This design was run with modified .lib files in place of the original ASAP7 PDK's. Gate delays, capacitances and power were changed (see the excerpt below), so these are not the results of the original ASAP7. The PDK's .lef, .gds and wire RC files are unchanged.

==> src/rtl/flash_read_master.sv <==
// flash_read_master
// Avalon-MM read master that fetches one 32-bit flash word per request pulse
// and hands it downstream with a one-cycle read_data_flag strobe. Requests
// that arrive while a read is in flight are held in a single pending slot
// (latest address wins) and issued as soon as the current read completes.
// A read that never returns readdatavalid is abandoned after TIMEOUT_CYCLES
// cycles: it returns zero data, still pulses the flag, and sets a sticky error.

module flash_read_master #(
    parameter int ADDR_W         = 23,
    parameter int DATA_W         = 32,
    parameter int TIMEOUT_CYCLES = 1024
) (
    input  logic              clk50M,
    input  logic              reset,
    input  logic              read_addr_flag,
    input  logic [ADDR_W-1:0] current_address,
    output logic              flash_mem_read,
    output logic [ADDR_W-1:0] flash_mem_address,
    output logic [3:0]        flash_mem_byteenable,
    input  logic              flash_mem_waitrequest,
    input  logic [DATA_W-1:0] flash_mem_readdata,
    input  logic              flash_mem_readdatavalid,
    output logic [DATA_W-1:0] flash_data,
    output logic              read_data_flag,
    output logic              busy,
    output logic              timeout_err
);

    localparam int CNT_W = $clog2(TIMEOUT_CYCLES) + 1;

    typedef enum logic [1:0] {
        IDLE       = 2'd0,
        ISSUE      = 2'd1,
        WAIT_VALID = 2'd2
    } state_t;

    state_t             state;
    logic               pending;
    logic [ADDR_W-1:0]  pending_address;
    logic [CNT_W-1:0]   timeout_count;

    logic               wait_done;
    logic               serve_next;
    logic [ADDR_W-1:0]  next_address;

    // Whole words are always fetched.
    assign flash_mem_byteenable = 4'hF;
    assign busy                 = (state != IDLE);

    // The read finishes on returned data, or when the counter reaches its last
    // allowed value without data (data takes priority in the same cycle).
    assign wait_done = flash_mem_readdatavalid ||
                       (timeout_count == CNT_W'(TIMEOUT_CYCLES - 1));

    // A request landing in the completion cycle counts as the newest pending
    // request, so it overrides an older pending address.
    assign serve_next   = pending || read_addr_flag;
    assign next_address = read_addr_flag ? current_address : pending_address;

    // Read handshake sequencer with pending slot, timeout and registered outputs.
    always_ff @(posedge clk50M or posedge reset) begin
        if (reset) begin
            state             <= IDLE;
            flash_mem_read    <= 1'b0;
            flash_mem_address <= '0;
            flash_data        <= '0;
            read_data_flag    <= 1'b0;
            pending           <= 1'b0;
            pending_address   <= '0;
            timeout_count     <= '0;
            timeout_err       <= 1'b0;
        end else begin
            read_data_flag <= 1'b0;
            case (state)
                IDLE: begin
                    if (read_addr_flag) begin
                        flash_mem_address <= current_address;
                        flash_mem_read    <= 1'b1;
                        state             <= ISSUE;
                    end
                end

                ISSUE: begin
                    if (read_addr_flag) begin
                        pending         <= 1'b1;
                        pending_address <= current_address;
                    end
                    // Address and read stay frozen until the slave accepts.
                    if (!flash_mem_waitrequest) begin
                        flash_mem_read <= 1'b0;
                        timeout_count  <= '0;
                        state          <= WAIT_VALID;
                    end
                end

                WAIT_VALID: begin
                    if (wait_done) begin
                        read_data_flag <= 1'b1;
                        if (flash_mem_readdatavalid) begin
                            flash_data <= flash_mem_readdata;
                        end else begin
                            flash_data  <= '0;
                            timeout_err <= 1'b1;
                        end
                        if (serve_next) begin
                            flash_mem_address <= next_address;
                            flash_mem_read    <= 1'b1;
                            pending           <= 1'b0;
                            state             <= ISSUE;
                        end else begin
                            state <= IDLE;
                        end
                    end else begin
                        timeout_count <= timeout_count + 1'b1;
                        if (read_addr_flag) begin
                            pending         <= 1'b1;
                            pending_address <= current_address;
                        end
                    end
                end

                default: begin
                    flash_mem_read <= 1'b0;
                    state          <= IDLE;
                end
            endcase
        end
    end

endmodule

==> config.mk <==
export PLATFORM = asap7
export DESIGN_NAME = flash_read_master
export DESIGN_NICKNAME = d
export VERILOG_FILES = /design/src/rtl/flash_read_master.sv
export SDC_FILE = /design/constraint.sdc
export NUM_CORES = 1
export LEC_CHECK = 0
export BC_NLDM_LIB_FILES = /design/modified/asap7sc7p5t_AO_RVT_FF_nldm_211120.lib /design/modified/asap7sc7p5t_INVBUF_RVT_FF_nldm_220122.lib /design/modified/asap7sc7p5t_OA_RVT_FF_nldm_211120.lib /design/modified/asap7sc7p5t_SIMPLE_RVT_FF_nldm_211120.lib /design/modified/asap7sc7p5t_SEQ_RVT_FF_nldm_220123.lib
export BUFFER_PORTS_ARGS = -buffer_cell BUFx4_ASAP7_75t_R
export CORE_MARGIN = 1.5
export CORE_UTILIZATION = 55
export CORNER = BC
export DETAILED_ROUTE_END_ITERATION = 8
export GPL_TIMING_DRIVEN = 0
export PLACE_DENSITY = 0.93
export SLEW_MARGIN = 20
export SYNTH_ARGS = -nofsm -noshare
export SYNTH_HDL_FRONTEND = slang
export SYNTH_SLANG_ARGS = --single-unit
==> constraint.sdc <==
# times in ps, capacitances in fF
create_clock -name clk50M -period 230 [get_ports clk50M]
set_input_delay 11.5 -clock clk50M [delete_from_list [all_inputs] [get_ports clk50M]]
set_output_delay 11.5 -clock clk50M [all_outputs]
set_load 0.5 [all_outputs]
==> asap7_excerpts/config.mk <==
# Some lines of asap7/config.mk
# The design's config.mk overrides what is set with ?=.
export DONT_USE_CELLS          = *x1p*_ASAP7* *xp*_ASAP7*
export DONT_USE_CELLS          += SDF* ICG*
export PLACE_DENSITY ?= 0.60
export MIN_ROUTING_LAYER       ?= M2
export MIN_CLK_ROUTING_LAYER   ?= M4
export MAX_ROUTING_LAYER       ?= M7
==> asap7_excerpts/tech.lef <==
# Some lines of asap7/lef/asap7_tech_1x_201209.lef
LAYER M2
  TYPE ROUTING ;
  DIRECTION HORIZONTAL ;
  WIDTH 0.018 ;
  PITCH 0.045 0.036 ;
END M2
LAYER M3
  TYPE ROUTING ;
  DIRECTION VERTICAL ;
  PITCH 0.036 ;
  WIDTH 0.018 ;
END M3
LAYER M4
  TYPE ROUTING ;
  DIRECTION HORIZONTAL ;
  PITCH 0.048 ;
  WIDTH 0.024 ;
END M4
LAYER M5
  TYPE ROUTING ;
  DIRECTION VERTICAL ;
  PITCH 0.048 ;
  WIDTH 0.024 ;
END M5
LAYER M6
  TYPE ROUTING ;
  DIRECTION HORIZONTAL ;
  PITCH 0.064 ;
  WIDTH 0.032 ;
END M6
LAYER M7
  TYPE ROUTING ;
  DIRECTION VERTICAL ;
  PITCH 0.064 ;
  WIDTH 0.032 ;
  TYPE ROUTING ;
  DIRECTION VERTICAL ;
END M7
# Some lines of asap7/lef/asap7sc7p5t_28_R_1x_220121a.lef
SITE asap7sc7p5t
  CLASS CORE ;
  SIZE 0.054 BY 0.270 ;
END asap7sc7p5t
==> asap7_excerpts/setRC.tcl <==
# Some lines of asap7/setRC.tcl
# Resistance in kohm and capacitance in fF, per um of wire. Final timing uses extracted values instead.
set_layer_rc -layer M2 -resistance 4.62311E-02 -capacitance 1.84542E-01
set_layer_rc -layer M3 -resistance 3.63251E-02 -capacitance 1.53955E-01
set_layer_rc -layer M4 -resistance 2.03083E-02 -capacitance 1.89434E-01
set_layer_rc -layer M5 -resistance 1.93005E-02 -capacitance 1.71593E-01
set_layer_rc -layer M6 -resistance 1.18619E-02 -capacitance 1.76146E-01
set_layer_rc -layer M7 -resistance 1.25311E-02 -capacitance 1.47030E-01
set_wire_rc -signal -resistance 3.23151E-02 -capacitance 1.73323E-01
set_wire_rc -clock -resistance 5.13971E-02 -capacitance 1.44549E-01
==> asap7_excerpts/modified/cells.lib <==
/* modified .lib (not the original values) */
/* An excerpt, not the whole library; the values are the modified ones that the flow read. It holds,
   for a selection of cell families, the type with the most total area after synthesis of the first
   run. It also covers part of the worst setup path after synthesis of the first run. Some of that
   path's arcs have their delay table, with only the index points near the path's slews and loads.
   Further tables are examples, with their first few index points only. All files have the units and
   conditions of the first. Other cells, attributes and tables are omitted. */
/* /design/modified/asap7sc7p5t_AO_RVT_FF_nldm_211120.lib (modified) */
library (asap7sc7p5t_AO_RVT_FF_nldm_211120) {
  delay_model : table_lookup;
  capacitive_load_unit (1,ff);
  leakage_power_unit : "1pW";
  time_unit : "1ps";
  voltage_unit : "1V";
  nom_voltage : 0.77;
  lu_table_template (delay_template_7x7_x1) {
    variable_1 : input_net_transition;
    variable_2 : total_output_net_capacitance;
  }
  cell (AO32x1_ASAP7_75t_R) {
    area : 0.11664;
    leakage_power () {
      value : 61.5975;
    }
    pin (Y) {
      direction : output;
      function : "(A1 * A2 * A3) + (B1 * B2)";
    }
    pin (A1) {
      direction : input;
      capacitance : 0.528136;
    }
    pin (A2) {
      direction : input;
      capacitance : 0.44625;
    }
    pin (A3) {
      direction : input;
      capacitance : 0.491576;
    }
    pin (B1) {
      direction : input;
      capacitance : 0.461614;
    }
    pin (B2) {
      direction : input;
      capacitance : 0.420935;
    }
  }
  cell (AOI21x1_ASAP7_75t_R) {
    area : 0.11664;
    pin (Y) {
      direction : output;
      function : "(!A1 * !B) + (!A2 * !B)";
      timing () {
        related_pin : "A2";
        timing_sense : negative_unate;
        timing_type : combinational;
        cell_rise (delay_template_7x7_x1) {
          index_1 ("10, 20");
          index_2 ("0.36, 0.72");
          values ( \
            "6.83368, 7.7224", \
            "8.26754, 9.31436" \
          );
        }
      }
    }
    pin (A1) {
      direction : input;
      capacitance : 1.1778;
    }
    pin (A2) {
      direction : input;
      capacitance : 1.03528;
    }
    pin (B) {
      direction : input;
      capacitance : 1.17954;
    }
  }
}
/* /design/modified/asap7sc7p5t_INVBUF_RVT_FF_nldm_220122.lib (modified) */
library (asap7sc7p5t_INVBUF_RVT_FF_nldm_211120) {
  lu_table_template (delay_template_7x7_x1) {
    variable_1 : input_net_transition;
    variable_2 : total_output_net_capacitance;
  }
  cell (BUFx2_ASAP7_75t_R) {
    area : 0.0729;
    leakage_power () {
      value : 96.5462;
    }
    pin (Y) {
      direction : output;
      function : "A";
    }
    pin (A) {
      direction : input;
      capacitance : 0.478945;
    }
  }
  cell (BUFx3_ASAP7_75t_R) {
    area : 0.08748;
    pin (Y) {
      direction : output;
      function : "A";
      timing () {
        related_pin : "A";
        timing_sense : positive_unate;
        timing_type : combinational;
        cell_fall (delay_template_7x7_x1) {
          index_1 ("5, 10");
          index_2 ("2.88, 5.76");
          values ( \
            "10.4771, 12.5416", \
            "11.7046, 13.7639" \
          );
        }
      }
    }
    pin (A) {
      direction : input;
      capacitance : 0.575616;
    }
  }
  cell (BUFx4f_ASAP7_75t_R) {
    area : 0.11664;
    pin (Y) {
      direction : output;
      function : "A";
      timing () {
        related_pin : "A";
        timing_sense : positive_unate;
        timing_type : combinational;
        cell_fall (delay_template_7x7_x1) {
          index_1 ("5, 10");
          index_2 ("5.76, 11.52");
          values ( \
            "11.4047, 14.2734", \
            "12.6903, 15.5537" \
          );
        }
      }
    }
    pin (A) {
      direction : input;
      capacitance : 0.904658;
    }
  }
  cell (INVx1_ASAP7_75t_R) {
    area : 0.04374;
    leakage_power () {
      value : 32.6162;
    }
    pin (Y) {
      direction : output;
      function : "!A";
      timing () {
        related_pin : "A";
        timing_sense : negative_unate;
        timing_type : combinational;
        cell_rise (delay_template_7x7_x1) {
          index_1 ("5, 10, 20");
          index_2 ("0.72, 1.44");
          values ( \
            "4.58177, 6.32393", \
            "5.88563, 7.80744", \
            "7.73084, 10.2836" \
          );
        }
      }
    }
    pin (A) {
      direction : input;
      capacitance : 0.546973;
    }
  }
}
/* /design/modified/asap7sc7p5t_OA_RVT_FF_nldm_211120.lib (modified) */
library (asap7sc7p5t_OA_RVT_FF_nldm_211120) {
  lu_table_template (delay_template_7x7_x1) {
    variable_1 : input_net_transition;
    variable_2 : total_output_net_capacitance;
  }
  power_lut_template (power_template_7x7_x1) {
    variable_1 : input_transition_time;
    variable_2 : total_output_net_capacitance;
  }
  cell (OA21x2_ASAP7_75t_R) {
    area : 0.10206;
    leakage_power () {
      value : 123.129;
    }
    pin (Y) {
      direction : output;
      function : "(A1 * B) + (A2 * B)";
      timing () {
        related_pin : "A1";
        timing_sense : positive_unate;
        timing_type : combinational;
        cell_rise (delay_template_7x7_x1) {
          index_1 ("5, 10");
          index_2 ("1.44, 2.88");
          values ( \
            "14.9911, 17.4166", \
            "16.3919, 18.818" \
          );
        }
      }
      internal_power () {
        related_pin : "B";
        when : "(!A1 * A2)";
        rise_power (power_template_7x7_x1) {
          index_1 ("5, 10, 20");
          index_2 ("1.44, 2.88, 5.76");
          values ( \
            "0.2211, 0.231332, 0.242734", \
            "0.215092, 0.224645, 0.236653", \
            "0.210249, 0.217085, 0.221296" \
          );
        }
      }
    }
    pin (A1) {
      direction : input;
      capacitance : 0.587439;
    }
    pin (A2) {
      direction : input;
      capacitance : 0.616065;
    }
    pin (B) {
      direction : input;
      capacitance : 0.604505;
    }
  }
}
/* /design/modified/asap7sc7p5t_SIMPLE_RVT_FF_nldm_211120.lib (modified) */
library (asap7sc7p5t_SIMPLE_RVT_FF_nldm_250407) {
  lu_table_template (delay_template_7x7) {
    variable_1 : input_net_transition;
    variable_2 : total_output_net_capacitance;
  }
  power_lut_template (power_template_7x7) {
    variable_1 : input_transition_time;
    variable_2 : total_output_net_capacitance;
  }
  cell (AND3x1_ASAP7_75t_R) {
    area : 0.08748;
    cell_leakage_power : 65.7719;
    leakage_power () {
      value : 65.7719;
    }
    pin (Y) {
      direction : output;
      function : "(A * B * C)";
      timing () {
        related_pin : "A";
        timing_sense : positive_unate;
        timing_type : combinational;
        cell_rise (delay_template_7x7) {
          index_1 ("5, 10, 20");
          index_2 ("0.72, 1.44");
          values ( \
            "10.262, 11.9299", \
            "11.0801, 12.7387", \
            "12.7018, 14.3691" \
          );
        }
      }
    }
    pin (A) {
      direction : input;
      capacitance : 0.489991;
    }
    pin (B) {
      direction : input;
      capacitance : 0.459335;
    }
    pin (C) {
      direction : input;
      capacitance : 0.484063;
    }
  }
  cell (MAJx2_ASAP7_75t_R) {
    area : 0.13122;
    cell_leakage_power : 178.717;
    leakage_power () {
      value : 178.717;
    }
    pin (Y) {
      direction : output;
      function : "(A * B) + (A * C) + (B * C)";
      timing () {
        related_pin : "A";
        timing_sense : positive_unate;
        timing_type : combinational;
        cell_rise (delay_template_7x7) {
          index_1 ("5, 10, 20");
          index_2 ("1.44, 2.88, 5.76");
          values ( \
            "10.0475, 11.602, 14.2612", \
            "10.9207, 12.4728, 15.1256", \
            "12.6481, 14.1956, 16.8422" \
          );
        }
      }
    }
    pin (A) {
      direction : input;
      capacitance : 0.679892;
    }
    pin (B) {
      direction : input;
      capacitance : 1.28822;
    }
    pin (C) {
      direction : input;
      capacitance : 1.10937;
    }
  }
  cell (NAND2x1_ASAP7_75t_R) {
    area : 0.08748;
    cell_leakage_power : 47.4648;
    leakage_power () {
      value : 47.4648;
    }
    pin (Y) {
      direction : output;
      function : "(!A) + (!B)";
      timing () {
        related_pin : "A";
        timing_sense : negative_unate;
        timing_type : combinational;
        cell_rise (delay_template_7x7) {
          index_1 ("5, 10");
          index_2 ("0.72, 1.44, 2.88");
          values ( \
            "6.66925, 8.39119, 11.7384", \
            "8.07882, 9.81105, 13.181" \
          );
        }
      }
      internal_power () {
        related_pin : "B";
        rise_power (power_template_7x7) {
          index_1 ("5, 10, 20");
          index_2 ("0.72, 1.44");
          values ( \
            "0.274532, 0.300152", \
            "0.250389, 0.272617", \
            "0.241854, 0.255152" \
          );
        }
      }
    }
    pin (A) {
      direction : input;
      capacitance : 1.00345;
    }
    pin (B) {
      direction : input;
      capacitance : 1.00491;
    }
  }
  cell (NOR2x1_ASAP7_75t_R) {
    area : 0.08748;
    cell_leakage_power : 45.4142;
    leakage_power () {
      value : 45.4142;
    }
    pin (Y) {
      direction : output;
      function : "(!A * !B)";
      timing () {
        related_pin : "A";
        timing_sense : negative_unate;
        timing_type : combinational;
        cell_rise (delay_template_7x7) {
          index_1 ("5, 10, 20");
          index_2 ("0.72, 1.44, 2.88");
          values ( \
            "6.31528, 8.07355, 11.5125", \
            "7.44964, 9.26403, 12.7202", \
            "8.91106, 11.0743, 14.9147" \
          );
        }
      }
    }
    pin (A) {
      direction : input;
      capacitance : 1.20928;
    }
    pin (B) {
      direction : input;
      capacitance : 1.22565;
    }
  }
  cell (OR3x1_ASAP7_75t_R) {
    area : 0.08748;
    cell_leakage_power : 45.8682;
    leakage_power () {
      value : 45.8682;
    }
    pin (Y) {
      direction : output;
      function : "(A) + (B) + (C)";
    }
    pin (A) {
      direction : input;
      capacitance : 0.503345;
    }
    pin (B) {
      direction : input;
      capacitance : 0.472154;
    }
    pin (C) {
      direction : input;
      capacitance : 0.497626;
    }
  }
  cell (OR5x1_ASAP7_75t_R) {
    area : 0.11664;
    pin (Y) {
      direction : output;
      function : "(A) + (B) + (C) + (D) + (E)";
      timing () {
        related_pin : "B";
        timing_sense : positive_unate;
        timing_type : combinational;
        cell_fall (delay_template_7x7) {
          index_1 ("20, 40, 80");
          index_2 ("0.72, 1.44");
          values ( \
            "26.0488, 28.7458", \
            "29.4938, 32.2278", \
            "34.7999, 37.5815" \
          );
        }
      }
    }
    pin (A) {
      direction : input;
      capacitance : 0.436852;
    }
    pin (B) {
      direction : input;
      capacitance : 0.402308;
    }
    pin (C) {
      direction : input;
      capacitance : 0.400765;
    }
    pin (D) {
      direction : input;
      capacitance : 0.401078;
    }
    pin (E) {
      direction : input;
      capacitance : 0.43247;
    }
  }
  cell (TIEHIx1_ASAP7_75t_R) {
    area : 0.04374;
    cell_leakage_power : 0.934034;
    leakage_power () {
      value : 0.934034;
    }
    pin (H) {
      direction : output;
      function : "1";
    }
  }
}
/* /design/modified/asap7sc7p5t_SEQ_RVT_FF_nldm_220123.lib (modified) */
library (asap7sc7p5t_SEQ_RVT_FF_nldm_220123) {
  lu_table_template (delay_template_7x7) {
    variable_1 : input_net_transition;
    variable_2 : total_output_net_capacitance;
  }
  power_lut_template (passive_power_template_7x1) {
    variable_1 : input_transition_time;
  }
  cell (DFFASRHQNx1_ASAP7_75t_R) {
    area : 0.37908;
    leakage_power () {
      value : 148.723;
    }
    pin (QN) {
      direction : output;
      function : "IQN";
      timing () {
        related_pin : "CLK";
        timing_sense : non_unate;
        timing_type : rising_edge;
        cell_fall (delay_template_7x7) {
          index_1 ("5, 10");
          index_2 ("2.88, 5.76");
          values ( \
            "40.6782, 49.0592", \
            "42.0162, 50.3947" \
          );
        }
      }
    }
    pin (CLK) {
      direction : input;
      capacitance : 0.553467;
      internal_power () {
        when : "(!D * !RESETN * !SETN * !QN)";
        rise_power (passive_power_template_7x1) {
          index_1 ("5, 10, 20");
          values ( \
            "0.344535, 0.33955, 0.334721" \
          );
        }
      }
    }
    pin (D) {
      direction : input;
      capacitance : 0.685772;
    }
    pin (RESETN) {
      direction : input;
      capacitance : 0.8832;
    }
    pin (SETN) {
      direction : input;
      capacitance : 1.28091;
    }
    ff (IQN,IQNN) {
      clear : "!SETN";
      clocked_on : "CLK";
      next_state : "!D";
      preset : "!RESETN";
    }
  }
}
(results with the modified .lib)
---- Word level (Yosys, flattened, before mapping) ----
Index checks and enable logic that the tools add are counted.
cells by class
  $add $sub $neg .......................... 1
  equal/unequal tests ..................... 9
  muxes and demuxes ....................... 27
  bitwise gates (word level) .............. 1
  reduce and logical (&&, ||, !) cells .... 14
operator list
  cell                   count
  $mux 23                5
  $pmux 23 s2            2
  $mux 32                1
  $mux 11                2
  $pmux 11 s2            1
  $add 11x1->11 const B  1
  $eq 11x10->1 const B   1
  $mux 1                 10
  $ne 2x2->1 const B     5
  $reduce_and 3->1       3
  $reduce_and 4->1       2
  $mux 2                 3
  $pmux 2 s3             1
  $reduce_and 2->1       3
  $reduce_bool 2->1      3
  $ne 3x3->1 const B     1
  $pmux 1 s3             1
  $eq 2x1->1 const B     1
  $eq 2x2->1 const B     1
  $logic_not 2->1        1
  $logic_or 1x1->1       2
  $pmux 1 s2             1
  $not 1->1              1
word-level totals
  register bits ........................... 95
  input port bits ......................... 60
  output and inout port bits .............. 63
  logic and storage cells ................. 61

---- Logic depth before layout (Yosys ltp) ----
Gate-level depths: netlist of the first run.
  depth after elaboration ................. 4
  mapped depth ............................ 9
  gate-level depth less buffers ........... 5

---- Worst setup path before layout of the first run ----
OpenSTA, ideal clock, no wires.
  path kind ............................... flip-flop to flip-flop
  start point ............................. reg timeout_count[1]
  end point ............................... reg pending_address[0]
  setup time .............................. 12.7 ps
  arrival ................................. 178.4 ps
  setup slack ............................. 38.9 ps
  cell stages (with the launch flop) ...... 10
  buffers on the path ..................... 4
  period minus slack after synthesis ...... 191.1 ps
  cells stage by stage .................... DFFASRHQNx1 -> OR5x1 -> BUFx3 -> OR5x1 -> BUFx3 -> AO21x1 -> BUFx6f -> BUFx4f -> AOI21x1 -> AO21x2
on the way
  longest elaborated chain between the ends .. 4
ends and longest elaborated chain
  item                               RTL line  text
  start, declared                    41        logic [CNT_W-1:0] timeout_count;
  start signal, assigned             115       timeout_count <= timeout_count + 1'b1;
  $eq 11x10->1                       54        (timeout_count == CNT_W'(TIMEOUT_CYCLES - 1));
  $logic_or 1x1->1                   53        assign wait_done = flash_mem_readdatavalid ||
  $ne 2x2->1 (no source line)        n/a
  $reduce_and 2->1 (no source line)  n/a
  end signal, assigned               87        pending_address <= current_address;
  end signal, assigned               118       pending_address <= current_address;
  end, declared                      40        logic [ADDR_W-1:0] pending_address;
Every way passes these cells.
A chain may end at the register's enable or synchronous reset.

---- Final worst setup path of the first run ----
  start point ............................. reg timeout_count[1]
  end point ............................... reg flash_mem_address[1]
on the way
  longest elaborated chain between the ends .. 4
ends and longest elaborated chain
  item                               RTL line  text
  $eq 11x10->1                       54
  $logic_or 1x1->1                   53
  $ne 2x2->1 (no source line)        n/a
  $reduce_and 4->1 (no source line)  n/a
  end signal, assigned               78        flash_mem_address <= current_address;
  end signal, assigned               107       flash_mem_address <= next_address;
  end, declared                      19        output logic [ADDR_W-1:0] flash_mem_address,
Every way passes these cells.

---- Use of the excerpt's cells after synthesis of the first run ----
instances and area
  cell type         count  total area (um^2)
  DFFASRHQNx1       95     36.013
  OA21x2            50     5.103
  NAND2x1           52     4.549
  AO32x1            33     3.849
  INVx1             75     3.280
  AOI21x1           24     2.799
  BUFx2             20     1.458
  OR3x1             11     0.962
  BUFx3             8      0.700
  AND3x1            7      0.612
  OR5x1             5      0.583
  NOR2x1            4      0.350
  BUFx4f            2      0.233
  MAJx2             1      0.131
  TIEHIx1           1      0.044
  other types (13)  59     6.444
  all cells         447    67.112

---- Worst setup path after synthesis of the first run, arc by arc ----
OpenSTA, ideal clock, no wires.
start of the path
  path kind ............................... flip-flop to flip-flop
  clock arrival at the launching flip-flop .. 0.0 ps
arc by arc
  cell type    arc      transitions  input slew (ps)  output load (fF)  arc delay (ps)
  DFFASRHQNx1  CLK->QN  rise->fall   0.0              3.97              42.5
  OR5x1        B->Y     fall->fall   27.8             0.58              26.9
  BUFx3        A->Y     fall->fall   9.1              3.74              12.1
  OR5x1        D->Y     fall->fall   7.3              0.58              26.2
  BUFx3        A->Y     fall->fall   9.0              4.54              12.7
  AO21x1       A1->Y    fall->fall   8.2              1.10              14.4
  BUFx6f       A->Y     fall->fall   7.9              5.73              10.8
  BUFx4f       A->Y     fall->fall   6.3              10.35             14.0
  AOI21x1      A2->Y    fall->rise   12.2             0.60              7.8
  AO21x2       B->Y     rise->rise   11.3             0.69              11.0
at the end point
  arrival ................................. 178.4 ps
  data required time ...................... 217.3 ps
  setup slack ............................. 38.9 ps

(results with the modified .lib)
==> key figures, run 1 <==
Run status
  • Status: finished with violations
  • Failing checks: hold timing

Placement
  • GPL Wtd Cong: 0.515
  • DP Cell Count: 742
  • Port buffer count: 116
  • Placed wire-length estimate: 1140 um

Clocking
  • Setup bufs post-CTS: 0
  • Clock transition at path regs: ~16 ps
  • Total CTS buffers: 9
  • CTS tree: built
  • CTS H-tree lvls: 3
  • Worst skew pair latency: between 30 and 40 ps
  • Root Driver: BUFx4
  • CTS Buffer Depth: 2
  • Clock sinks: 95

Detailed routing
  • Wire per inst: 1.94 um
  • DRC Markers: 0
  • Antenna Nets Post-Route: 0
  • Final wirelength: 1700 um
  • Initial DRC Count: 175
  • Initial DRT Pass Iterations: 4
  • Vias per cell: ~6.5
  • Vias: about 5700

Global routing
  • First-pass GRT wire length: 2600 um
  • Vias in the first global route: approximately 5400
  • GRT Overall Usage: 0.100
  • Largest net degree at the start of global routing: 49
  • GRT overflow: 0

Finish
  • Diodes inserted: 0
  • Area of the multi-input gates: 24.4 um2
  • Fill cells: 483
  • Nets: 848
  • Fin cells: 873
  • Area Overhead vs Synth: 43.2%
  • Sequential cell area: 36.0 um2
  • Share of layout cells above drive strength 1: 0.455

Yosys
  • Post-synth top flop: DFFASRHQNx1
  • Post-synth ARST share: 1.00
  • Largest cells by area after synthesis: DFFASRHQNx1, OA21x2, NAND2x1, AO32x1, INVx1
  • Yosys reg bits: between 90 and 100
  • Yosys Warn Count: 1
  • Syn Std Cell Area: approximately 67 um2
  • Post-synthesis sequential area ratio: 0.537
  • Synth area leader: DFFASRHQNx1
  • Commonest cells post-synth: DFFASRHQNx1, INVx1, NAND2x1
  • Unique cell type count in the Yosys netlist: 28
  • Most frequent cell after synthesis: DFFASRHQNx1
  • Synth Area per Inst: 0.150 um2
  • Synthesized instance count: 447
  • Yosys top cell area share: 0.537

Critical path
  • Crit path arrival time: 230 ps
  • CP required: about 250 ps
  • CP peak stage delay: between 40 and 50 ps
  • Crit-path max FO: 10
  • Crit path top cell by count: BUFx3
  • CP Capture Type: register
  • Crit-path slowest cell: DFFASRHQNx1
  • Startpoint types: register
  • Cells along the critical path: OR5x1 -> BUFx3 -> OR5x1 -> BUFx3 -> AO21x1 -> BUFx3 -> NAND2x1 -> OA21x2
  • WS Path Type: register to register

STA
  • Fin. max-slew vios: 0
  • Relative slew slack: 0.640
  • Hold slack: -2.65 ps
  • Endpoints failing hold: 11
  • Unrepaired setup endpoints after global routing: no
  • Final setup vio count: 0
  • Clock skew: around 2.5 ps
  • Slew @ Worst Pin: 115 ps
  • Fin crit share: 0.895
  • TNS Setup: 0 ps
  • Fmax: a little under 5000 MHz
  • Period minus WS final: between 200 and 250 ps

Floorplanning
  • Initial Util: 0.564
  • Core area: roughly 120 um2
  • Die X-Extent: 14.0 um
  • Die height: 14.0 um
  • Die Area: between 150 and 200 um2
  • Io pins: 123
  • Site row count: 40

Power
  • Leak: 44.1 nW
  • Cell area power density: between 30000 and 40000 mW/mm2
  • VDD IR max: 17500 uV

Flow run
  • Max_cap viols: 0

Hold path
  • HP Class: input port to asynchronous set/reset pin
[timing repair]
item	CTS	global route
endpoints found under the hold margin	57	21
endpoints found under the setup margin	0	0
gates resized for setup	0	0
hold buffers	94	21
[layout make-up]
type                            count  area share
Sequential cell                    95       0.375
Multi-Input combinational cell    239       0.254
Timing Repair Buffer              232       0.214
Tie cell                           99      0.0451
Buffer                             37      0.0350
Inverter                           75      0.0344
Tap cell                           80      0.0243
Clock buffer                       11      0.0156
Clock inverter                      5     0.00319
[worst max-delay path, delay by kind of cell (launching register included)]
family          cells  cell delay (ps)
simple gates        3               64
flops               1               48
buf+inv             3               43
compound gates      2               35
[worst paths after layout]
check / start / end / slack [ps] / depth (start not counted)
min in group clk50M: flash_mem_readdata[31] / flash_data[31] / 1 / 3
max in group asynchronous: reset / flash_mem_address[12] / 172 / 3
max reg2reg: timeout_count[1] / flash_mem_address[1] / 24 / 8
min: reset / flash_data[18] / -3 / 2
max: timeout_count[1] / flash_mem_address[1] / 24 / 8
min reg2reg: timeout_err / timeout_err / 33 / 1
[layer usage]
metal	wire length, um	share of wire	GRT usage
M4	190	0.11	0.0247
M2	512	0.30	0.205
M7	0	0	0
M6	0	0	0
M5	74	0.044	0.0319
M3	918	0.54	0.225
[cell usage in the layout (no fill, tap or decap), drive strengths merged]
cell | Yosys | routed
NOR2 | 4 | 4
INV | 75 | 80
OAI21 | 10 | 10
AO32 | 33 | 33
TIEHI | 1 | 99
DFFASRHQN | 95 | 95
AOI22 | 2 | 2
BUF | 37 | 280
AND4 | 4 | 4
OR4 | 1 | 1
OR2 | 1 | 1
OR3 | 11 | 11
AND2 | 4 | 4
OA211 | 1 | 1
OR5 | 5 | 5
OA21 | 50 | 50
MAJ | 1 | 1
NAND2 | 52 | 52
AOI21 | 24 | 24
AND3 | 7 | 7
AO21 | 28 | 28
OA22 | 1 | 1
[logic make-up (layout without fill, tap and decap cells)]
logic type	Yosys count	after routing	share of synthesized area
AND/OR/NAND/NOR	89	89	0.120
buffers and inverters	112	360	0.0991
AO/OA/AOI/OAI	149	149	0.242
flip-flops	95	95	0.537
adder cells (fa/ha/maj)	1	1	0.00196
other	1	99	0.000652
[sequential cells by signal (all words and copies together) (netlist names)]
name	flops
flash_data	32
flash_mem_address	23
pending_address	23
timeout_count	11
state	2
flash_mem_read	1
pending	1
read_data_flag	1
timeout_err	1
[report_power, final]
| part | switching, mW | total, mW | internal, mW |
|---|---|---|---|
| clock | 0.215 | 0.428 | 0.213 |
| combinational | 0.611 | 1.69 | 1.08 |
| sequential | 0.182 | 1.20 | 1.02 |
[stage by stage]
stage               hold WS (ps)  power (mW)  setup WS, ps   util  cell area, um2
finish                     -2.65        3.32          24.1  0.808            96.1
global route              0.0227        3.42          18.4  0.808            96.1
CTS                       0.0497        3.30          26.7  0.795            94.6
detailed placement          28.7        2.82          29.3  0.722            85.9
global placement            28.5        2.79         -3.88  0.719            85.6
floorplan                   14.3        2.29          38.9      -            71.4
(Power assumes the default switching activity.)
==> run 2: changes to the inputs <==
Settings changed: CORE_UTILIZATION 55 to 45, HOLD_SLACK_MARGIN set to 5.0, PLACE_DENSITY 0.93 to 0.81.
Clock period 230 ps to 240 ps, I/O delays scaled along.
(results with the modified .lib)
==> key figures, run 2 (synthesis results as in run 1) <==
Clocking
  • CTS tree: built (unchanged)
  • Clock sinks: 95 (unchanged)
  • Setup bufs post-CTS: 0 (unchanged)
  • Worst skew pair latency: 36 ps (was 35 ps)
  • Clock transition at path regs: 17 ps (was 16 ps)
  • CTS resizes: 0 (unchanged)
  • Root Driver: BUFx4 (unchanged)
  • CTS Buffer Depth: 2 (unchanged)
  • CTS H-tree lvls: 3 (unchanged)
  • Total CTS buffers: 9 (unchanged)

Critical path
  • Cells along the critical path: OR5x1 -> BUFx3 -> OR5x1 -> BUFx3 -> AO21x1 -> BUFx6f -> BUFx4f -> AOI21x1 -> AO21x2 (was OR5x1 -> BUFx3 -> OR5x1 -> BUFx3 -> AO21x1 -> BUFx3 -> NAND2x1 -> OA21x2)
  • Crit path arrival time: 230 ps (about the same)
  • CP Capture Type: register (unchanged)
  • CP required: 264 ps (was 254 ps)
  • Crit-path max FO: 10 (unchanged)
  • WS Path Type: register to register (unchanged)
  • Crit-path slowest cell: DFFASRHQNx1 (unchanged)
  • CP peak stage delay: 48 ps (about the same)
  • Startpoint types: register (unchanged)

Finish
  • Share of layout cells above drive strength 1: 0.463 (was 0.455)
  • Nets: 858 (was 848)
  • Sequential cell area: 36.0 um2 (unchanged)
  • Area Overhead vs Synth: 44.6% (was 43.2%)
  • Area of the multi-input gates: 24.4 um2 (unchanged)
  • Max FFs per register: 32 (unchanged)
  • Largest regs: flash_data (32), flash_mem_address (23), pending_address (23) (unchanged)
  • Diodes inserted: 0 (unchanged)
  • Largest reg by FF count: flash_data (unchanged)
  • Fill cells: 645 (was 483)
  • Fin area: 97.1 um2 (was 96.1 um2)
  • Most frequent cells in the layout: BUFx2, BUFx4, TIEHIx1 (unchanged)
  • Commonest non-fill, non-tap cell in the layout: BUFx2 (unchanged)
  • Final core occ: 0.672 (was 0.808)

STA
  • Relative slew slack: 0.801 (was 0.640)
  • Fmax: 4870 MHz (was 4860 MHz)
  • Slew @ Worst Pin: 63.7 ps (was 115 ps)
  • Endpoints failing hold: 0 (was 11)
  • Final setup vio count: 0 (unchanged)
  • TNS Setup: 0 ps (unchanged)
  • Hold slack: 8.02 ps (was -2.65 ps)
  • Clock skew: 2.67 ps (was 2.47 ps)
  • Period minus WS final: 205 ps (was 206 ps)
  • Fin. max-slew vios: 0 (unchanged)
  • Fin crit share: 0.855 (was 0.895)
  • Unrepaired setup endpoints after global routing: no (unchanged)

Power
  • Leak: 44.4 nW (was 44.1 nW)
  • Tot Pwr: 3.09 mW (was 3.32 mW)
  • Cell area power density: 31900 mW/mm2 (was 34600 mW/mm2)
  • VDD IR max: 8040 uV (was 17500 uV)

Floorplanning
  • Site row count: 44 (was 40)
  • Initial Util: 0.465 (was 0.564)
  • Io pins: 123 (unchanged)
  • Die X-Extent: 15.2 um (was 14.0 um)
  • Die height: 15.2 um (was 14.0 um)
  • Die Area: 231 um2 (was 197 um2)
  • Core area: 144 um2 (was 119 um2)

Detailed routing
  • Antenna Nets Post-Route: 0 (unchanged)
  • Vias: 5596 (was 5699)
  • Wl on M2: 536 um (was 512 um)
  • Final wirelength: 1610 um (was 1700 um)
  • Initial DRC Count: 110 (was 175)
  • DR WL M3: 823 um (was 918 um)
  • Wire length on M4: 162 um (was 190 um)
  • Initial DRT Pass Iterations: 4 (unchanged)
  • Wire per inst: 1.81 um (was 1.94 um)
  • Vias per cell: 6.29 (was 6.53)
  • DRC Markers: 0 (unchanged)

Global routing
  • First-pass GRT wire length: 2600 um (about the same)
  • GRT overflow: 0 (unchanged)
  • Largest net degree at the start of global routing: 42 (was 49)
  • Vias in the first global route: 5414 (was 5354)
  • GRT Overall Usage: 0.0857 (was 0.100)

Placement
  • Placed wire-length estimate: 1140 um (about the same)
  • Placed inst area: 86.5 um2 (was 85.9 um2)
  • GPL Wtd Cong: 0.547 (was 0.515)
  • Port buffer count: 116 (unchanged)

Run status
  • Status: completed (was finished with violations)

Hold path
  • HP Class: input port to register (was input port to asynchronous set/reset pin)

Flow run
  • Max_cap viols: 0 (unchanged)
run 2: cell count changes in the layout (fill, tap and decap cells not counted), sizes merged:
| cell | previous run | this run |
|---|---|---|
| BUF | 280 | 288 |
| CKINVDC | 0 | 1 |
run 2: repair_timing:
item	in CTS	in global routing
hold buffers	123	1
setup endpoints to repair	0	0
endpoints found under the hold margin	86	1
run 2: per-stage QoR:
stage | setup WS [ps] | std cells
floorplan | 48.9 | 545
detailed placement | 38.2 | 751
global placement | 1.63 | 749
global route | 30.1 | 890
finish | 34.8 | 890
CTS | 35.0 | 889
run 2: final timing paths:
kind	cells after the start	end	slack, ps	start
max in group asynchronous	6	pending_address[2]	178	reset
max	9	pending_address[17]	35	timeout_count[1]
min reg2reg	1	timeout_err	32	timeout_err
min in group asynchronous	5	timeout_count[3]	17	reset
max reg2reg	9	pending_address[17]	35	timeout_count[1]
min	4	pending_address[10]	8	current_address[10]
run 2: routing by layer:
| metal | global-route usage | up-vias | part of all wire |
|---|---|---|---|
| M7 | 0 | - | 0 |
| M6 | 0 | 0 | 0 |
| M5 | 0.0346 | 0 | 0.055 |
| M4 | 0.0219 | 83 | 0.10 |
| M3 | 0.182 | 411 | 0.51 |
| M2 | 0.178 | 3006 | 0.33 |
| M1 | - | 2096 | - |
run 2: area by class of cell:
class,instances,share of cell area
Sequential cell,95,0.371
Inverter,75,0.0341
Timing Repair Buffer,242,0.222
Multi-Input combinational cell,239,0.251
Buffer,37,0.0347
Tap cell,88,0.0264
Clock buffer,9,0.00946
Clock inverter,6,0.00646
Tie cell,99,0.0446
run 2: worst max-delay path, delay by kind of cell (launching register included):
kind | cells | cell delay (ps)
AND/OR/NAND/NOR | 2 | 54
buffers and inverters | 4 | 51
flip-flops | 1 | 48
AO/OA/AOI/OAI | 3 | 36
run 2: power breakdown:
part           leakage, nW  total, mW  switching (mW)  internal, mW
clock network         1.03      0.331           0.205         0.126
registers             8.48       1.15           0.169         0.980
logic                 34.9       1.61           0.575          1.04
==> run 3: changes to the inputs <==
Settings changed: CORE_MARGIN 1.5 to not set, REMOVE_ABC_BUFFERS set to 1.
Clock period 240 ps to 230 ps, I/O delays scaled along.
(results with the modified .lib)
==> key figures, run 3 (synthesis results as in run 1) <==
Flow run
  • Max_cap viols: 0 (unchanged)

Finish
  • Fin cells: 858 (was 890)
  • Final core occ: 0.657 (was 0.672)
  • Area Overhead vs Synth: 41.4% (was 44.6%)
  • Fin area: 94.9 um2 (was 97.1 um2)
  • Share of layout cells above drive strength 1: 0.445 (was 0.463)
  • Largest reg by FF count: flash_data (unchanged)
  • Commonest non-fill, non-tap cell in the layout: BUFx4 (was BUFx2)
  • Diodes inserted: 0 (unchanged)
  • Largest regs: flash_data (32), flash_mem_address (23), pending_address (23) (unchanged)
  • Nets: 826 (was 858)
  • Most frequent cells in the layout: BUFx4, BUFx2, TIEHIx1 (was BUFx2, BUFx4, TIEHIx1)
  • Max FFs per register: 32 (unchanged)

Power
  • Cell internal pwr: 2.21 mW (was 2.15 mW)
  • Sw frac: 0.305 (was 0.306)
  • Clk pwr share: 0.117 (was 0.107)
  • Comb power frac: 0.502 (was 0.522)
  • Cell area power density: 33600 mW/mm2 (was 31900 mW/mm2)
  • VDD IR max: 8540 uV (was 8040 uV)
  • Leak: 42.6 nW (was 44.4 nW)
  • Seq pwr share: 0.381 (was 0.371)
  • Sw Pwr: 0.971 mW (was 0.948 mW)

Detailed routing
  • Initial DRC Count: 160 (was 110)
  • Vias: 5417 (was 5596)
  • Wire per inst: 1.79 um (was 1.81 um)
  • Final wirelength: 1530 um (was 1610 um)
  • Vias per cell: 6.31 (was 6.29)
  • Antenna Nets Post-Route: 0 (unchanged)
  • DRC Markers: 0 (unchanged)
  • Initial DRT Pass Iterations: 4 (unchanged)

STA
  • Slew @ Worst Pin: 116 ps (was 63.7 ps)
  • Fin crit share: 0.950 (was 0.855)
  • Relative slew slack: 0.637 (was 0.801)
  • Final setup vio count: 0 (unchanged)
  • Fin. max-slew vios: 0 (unchanged)
  • PnR worst setup slack: 11.6 ps (was 34.8 ps)
  • Clock skew: 3.24 ps (was 2.67 ps)
  • Fmax: 4580 MHz (was 4870 MHz)
  • Endpoints failing hold: 0 (unchanged)
  • Period minus WS final: 218 ps (was 205 ps)
  • Unrepaired setup endpoints after global routing: no (unchanged)

Critical path
  • Startpoint types: register (unchanged)
  • Cells along the critical path: OR3x1 -> OR5x2 -> AO21x2 -> BUFx12f -> BUFx12 -> NAND2x1 -> OA21x2 (was OR5x1 -> BUFx3 -> OR5x1 -> BUFx3 -> AO21x1 -> BUFx6f -> BUFx4f -> AOI21x1 -> AO21x2)
  • CP peak stage delay: 49 ps (was 48 ps)
  • Crit-path max FO: 17 (was 10)
  • Crit-path slowest cell: DFFASRHQNx1 (unchanged)
  • CP required: 253 ps (was 264 ps)
  • CP Capture Type: register (unchanged)
  • Crit path arrival time: 242 ps (was 230 ps)
  • CP bufs+invs: 2 (was 4)
  • WS Path Type: register to register (unchanged)
  • Crit-path leading delay family: simple AND/OR/NAND/NOR gates (unchanged)

Floorplanning
  • Site row count: 44 (unchanged)
  • Core area: 144 um2 (unchanged)
  • Die height: 14.2 um (was 15.2 um)
  • Die Area: 202 um2 (was 231 um2)
  • Die X-Extent: 14.2 um (was 15.2 um)
  • Initial Util: 0.465 (unchanged)
  • Io pins: 123 (unchanged)

Placement
  • Pre-CTS WS: -34.6 ps (was 38.2 ps)
  • Placed wire-length estimate: 978 um (was 1140 um)
  • DP Cell Count: 719 (was 751)
  • Port buffer count: 118 (was 116)
  • Placed inst area: 84.0 um2 (was 86.5 um2)
  • GPL Wtd Cong: 0.551 (was 0.547)

Clocking
  • Clock transition at path regs: 17 ps (about the same)
  • CTS Buffer Depth: 2 (unchanged)
  • Total CTS buffers: 9 (unchanged)
  • Clock sinks: 95 (unchanged)
  • CTS tree: built (unchanged)
  • Worst skew pair latency: 36 ps (about the same)
  • CTS H-tree lvls: 3 (unchanged)
  • Root Driver: BUFx4 (unchanged)

Global routing
  • Largest net degree at the start of global routing: 47 (was 42)
  • First-pass GRT wire length: 2440 um (was 2600 um)
  • Vias in the first global route: 5423 (was 5414)
  • GRT overflow: 0 (unchanged)
  • GRT Overall Usage: 0.0934 (was 0.0857)

Run status
  • Status: completed (unchanged)

Hold path
  • HP Class: input port to register (unchanged)
-- run 3: cell count changes in the layout (fill, tap and decap cells not counted), moves of 2 or more --
cell	change
BUFx2	-26
AO21x2	+3
BUFx3	-3
BUFx6f	-3
INVx3	-3
AO21x1	-2
BUFx4f	-2
-- run 3: power groups by stage --
stage	combinational, mW	sequential (mW)	clock, mW
floorplan	0.973	1.21	0
global placement	1.46	1.23	0
detailed placement	1.51	1.23	0
CTS	1.57	1.21	0.380
global route	1.66	1.23	0.394
finish	1.60	1.21	0.374
-- run 3: worst paths after layout --
kind                       cells after the start  slack (ps)           startpoint                    end
max in group asynchronous                      6         159                reset       timeout_count[0]
hold / removal                                 4           5  current_address[21]    pending_address[21]
hold reg to reg                                1          32          timeout_err            timeout_err
setup / recovery                               7          12     timeout_count[5]  flash_mem_address[10]
setup reg to reg                               7          12     timeout_count[5]  flash_mem_address[10]
min in group asynchronous                      4           7                reset         flash_data[11]
-- run 3: metal layers --
metal,part of all wire,routed length [um],up-vias,track usage
M5,0.065,100,0,0.0381
M7,0,0,-,0
M3,0.53,809,385,0.202
M6,0,0,0,0
M1,-,-,2034,-
M4,0.10,159,119,0.0267
M2,0.30,462,2879,0.189
-- run 3: cell type report --
type | count | area (um2)
Clock buffer | 11 | 1.21
Clock inverter | 4 | 0.510
Fill cell | 674 | 49.5
Inverter | 75 | 3.31
Multi-Input combinational cell | 240 | 24.6
Sequential cell | 95 | 36.0
Tap cell | 88 | 2.57
Tie cell | 99 | 4.33
Timing Repair Buffer | 246 | 22.4
-- run 3: worst reg2reg max path: cells and delay by family, from the launching register on --
family	cells	stage delay, ps
compound gates	2	43
flops	1	49
buf+inv	2	34
simple gates	3	80
-- run 3: metrics by stage --
stage                     total power, mW  TNS (ps)  hold WS (ps)
after floorplan                      2.18      -992          7.88
after global routing                 3.29         0          5.10
after CTS                            3.16         0          5.72
final                                3.19         0          5.39
after global placement               2.69     -2819          27.9
after detailed placement             2.74      -894          25.5
-- run 3: repair_timing --
item	CTS	global route
endpoints found under the hold margin	85	0
hold buffers	118	0
gates cloned	0	1
gates resized for setup	4	1
setup buffers	0	5
endpoints found under the setup margin	69	36
pin swaps	2	2
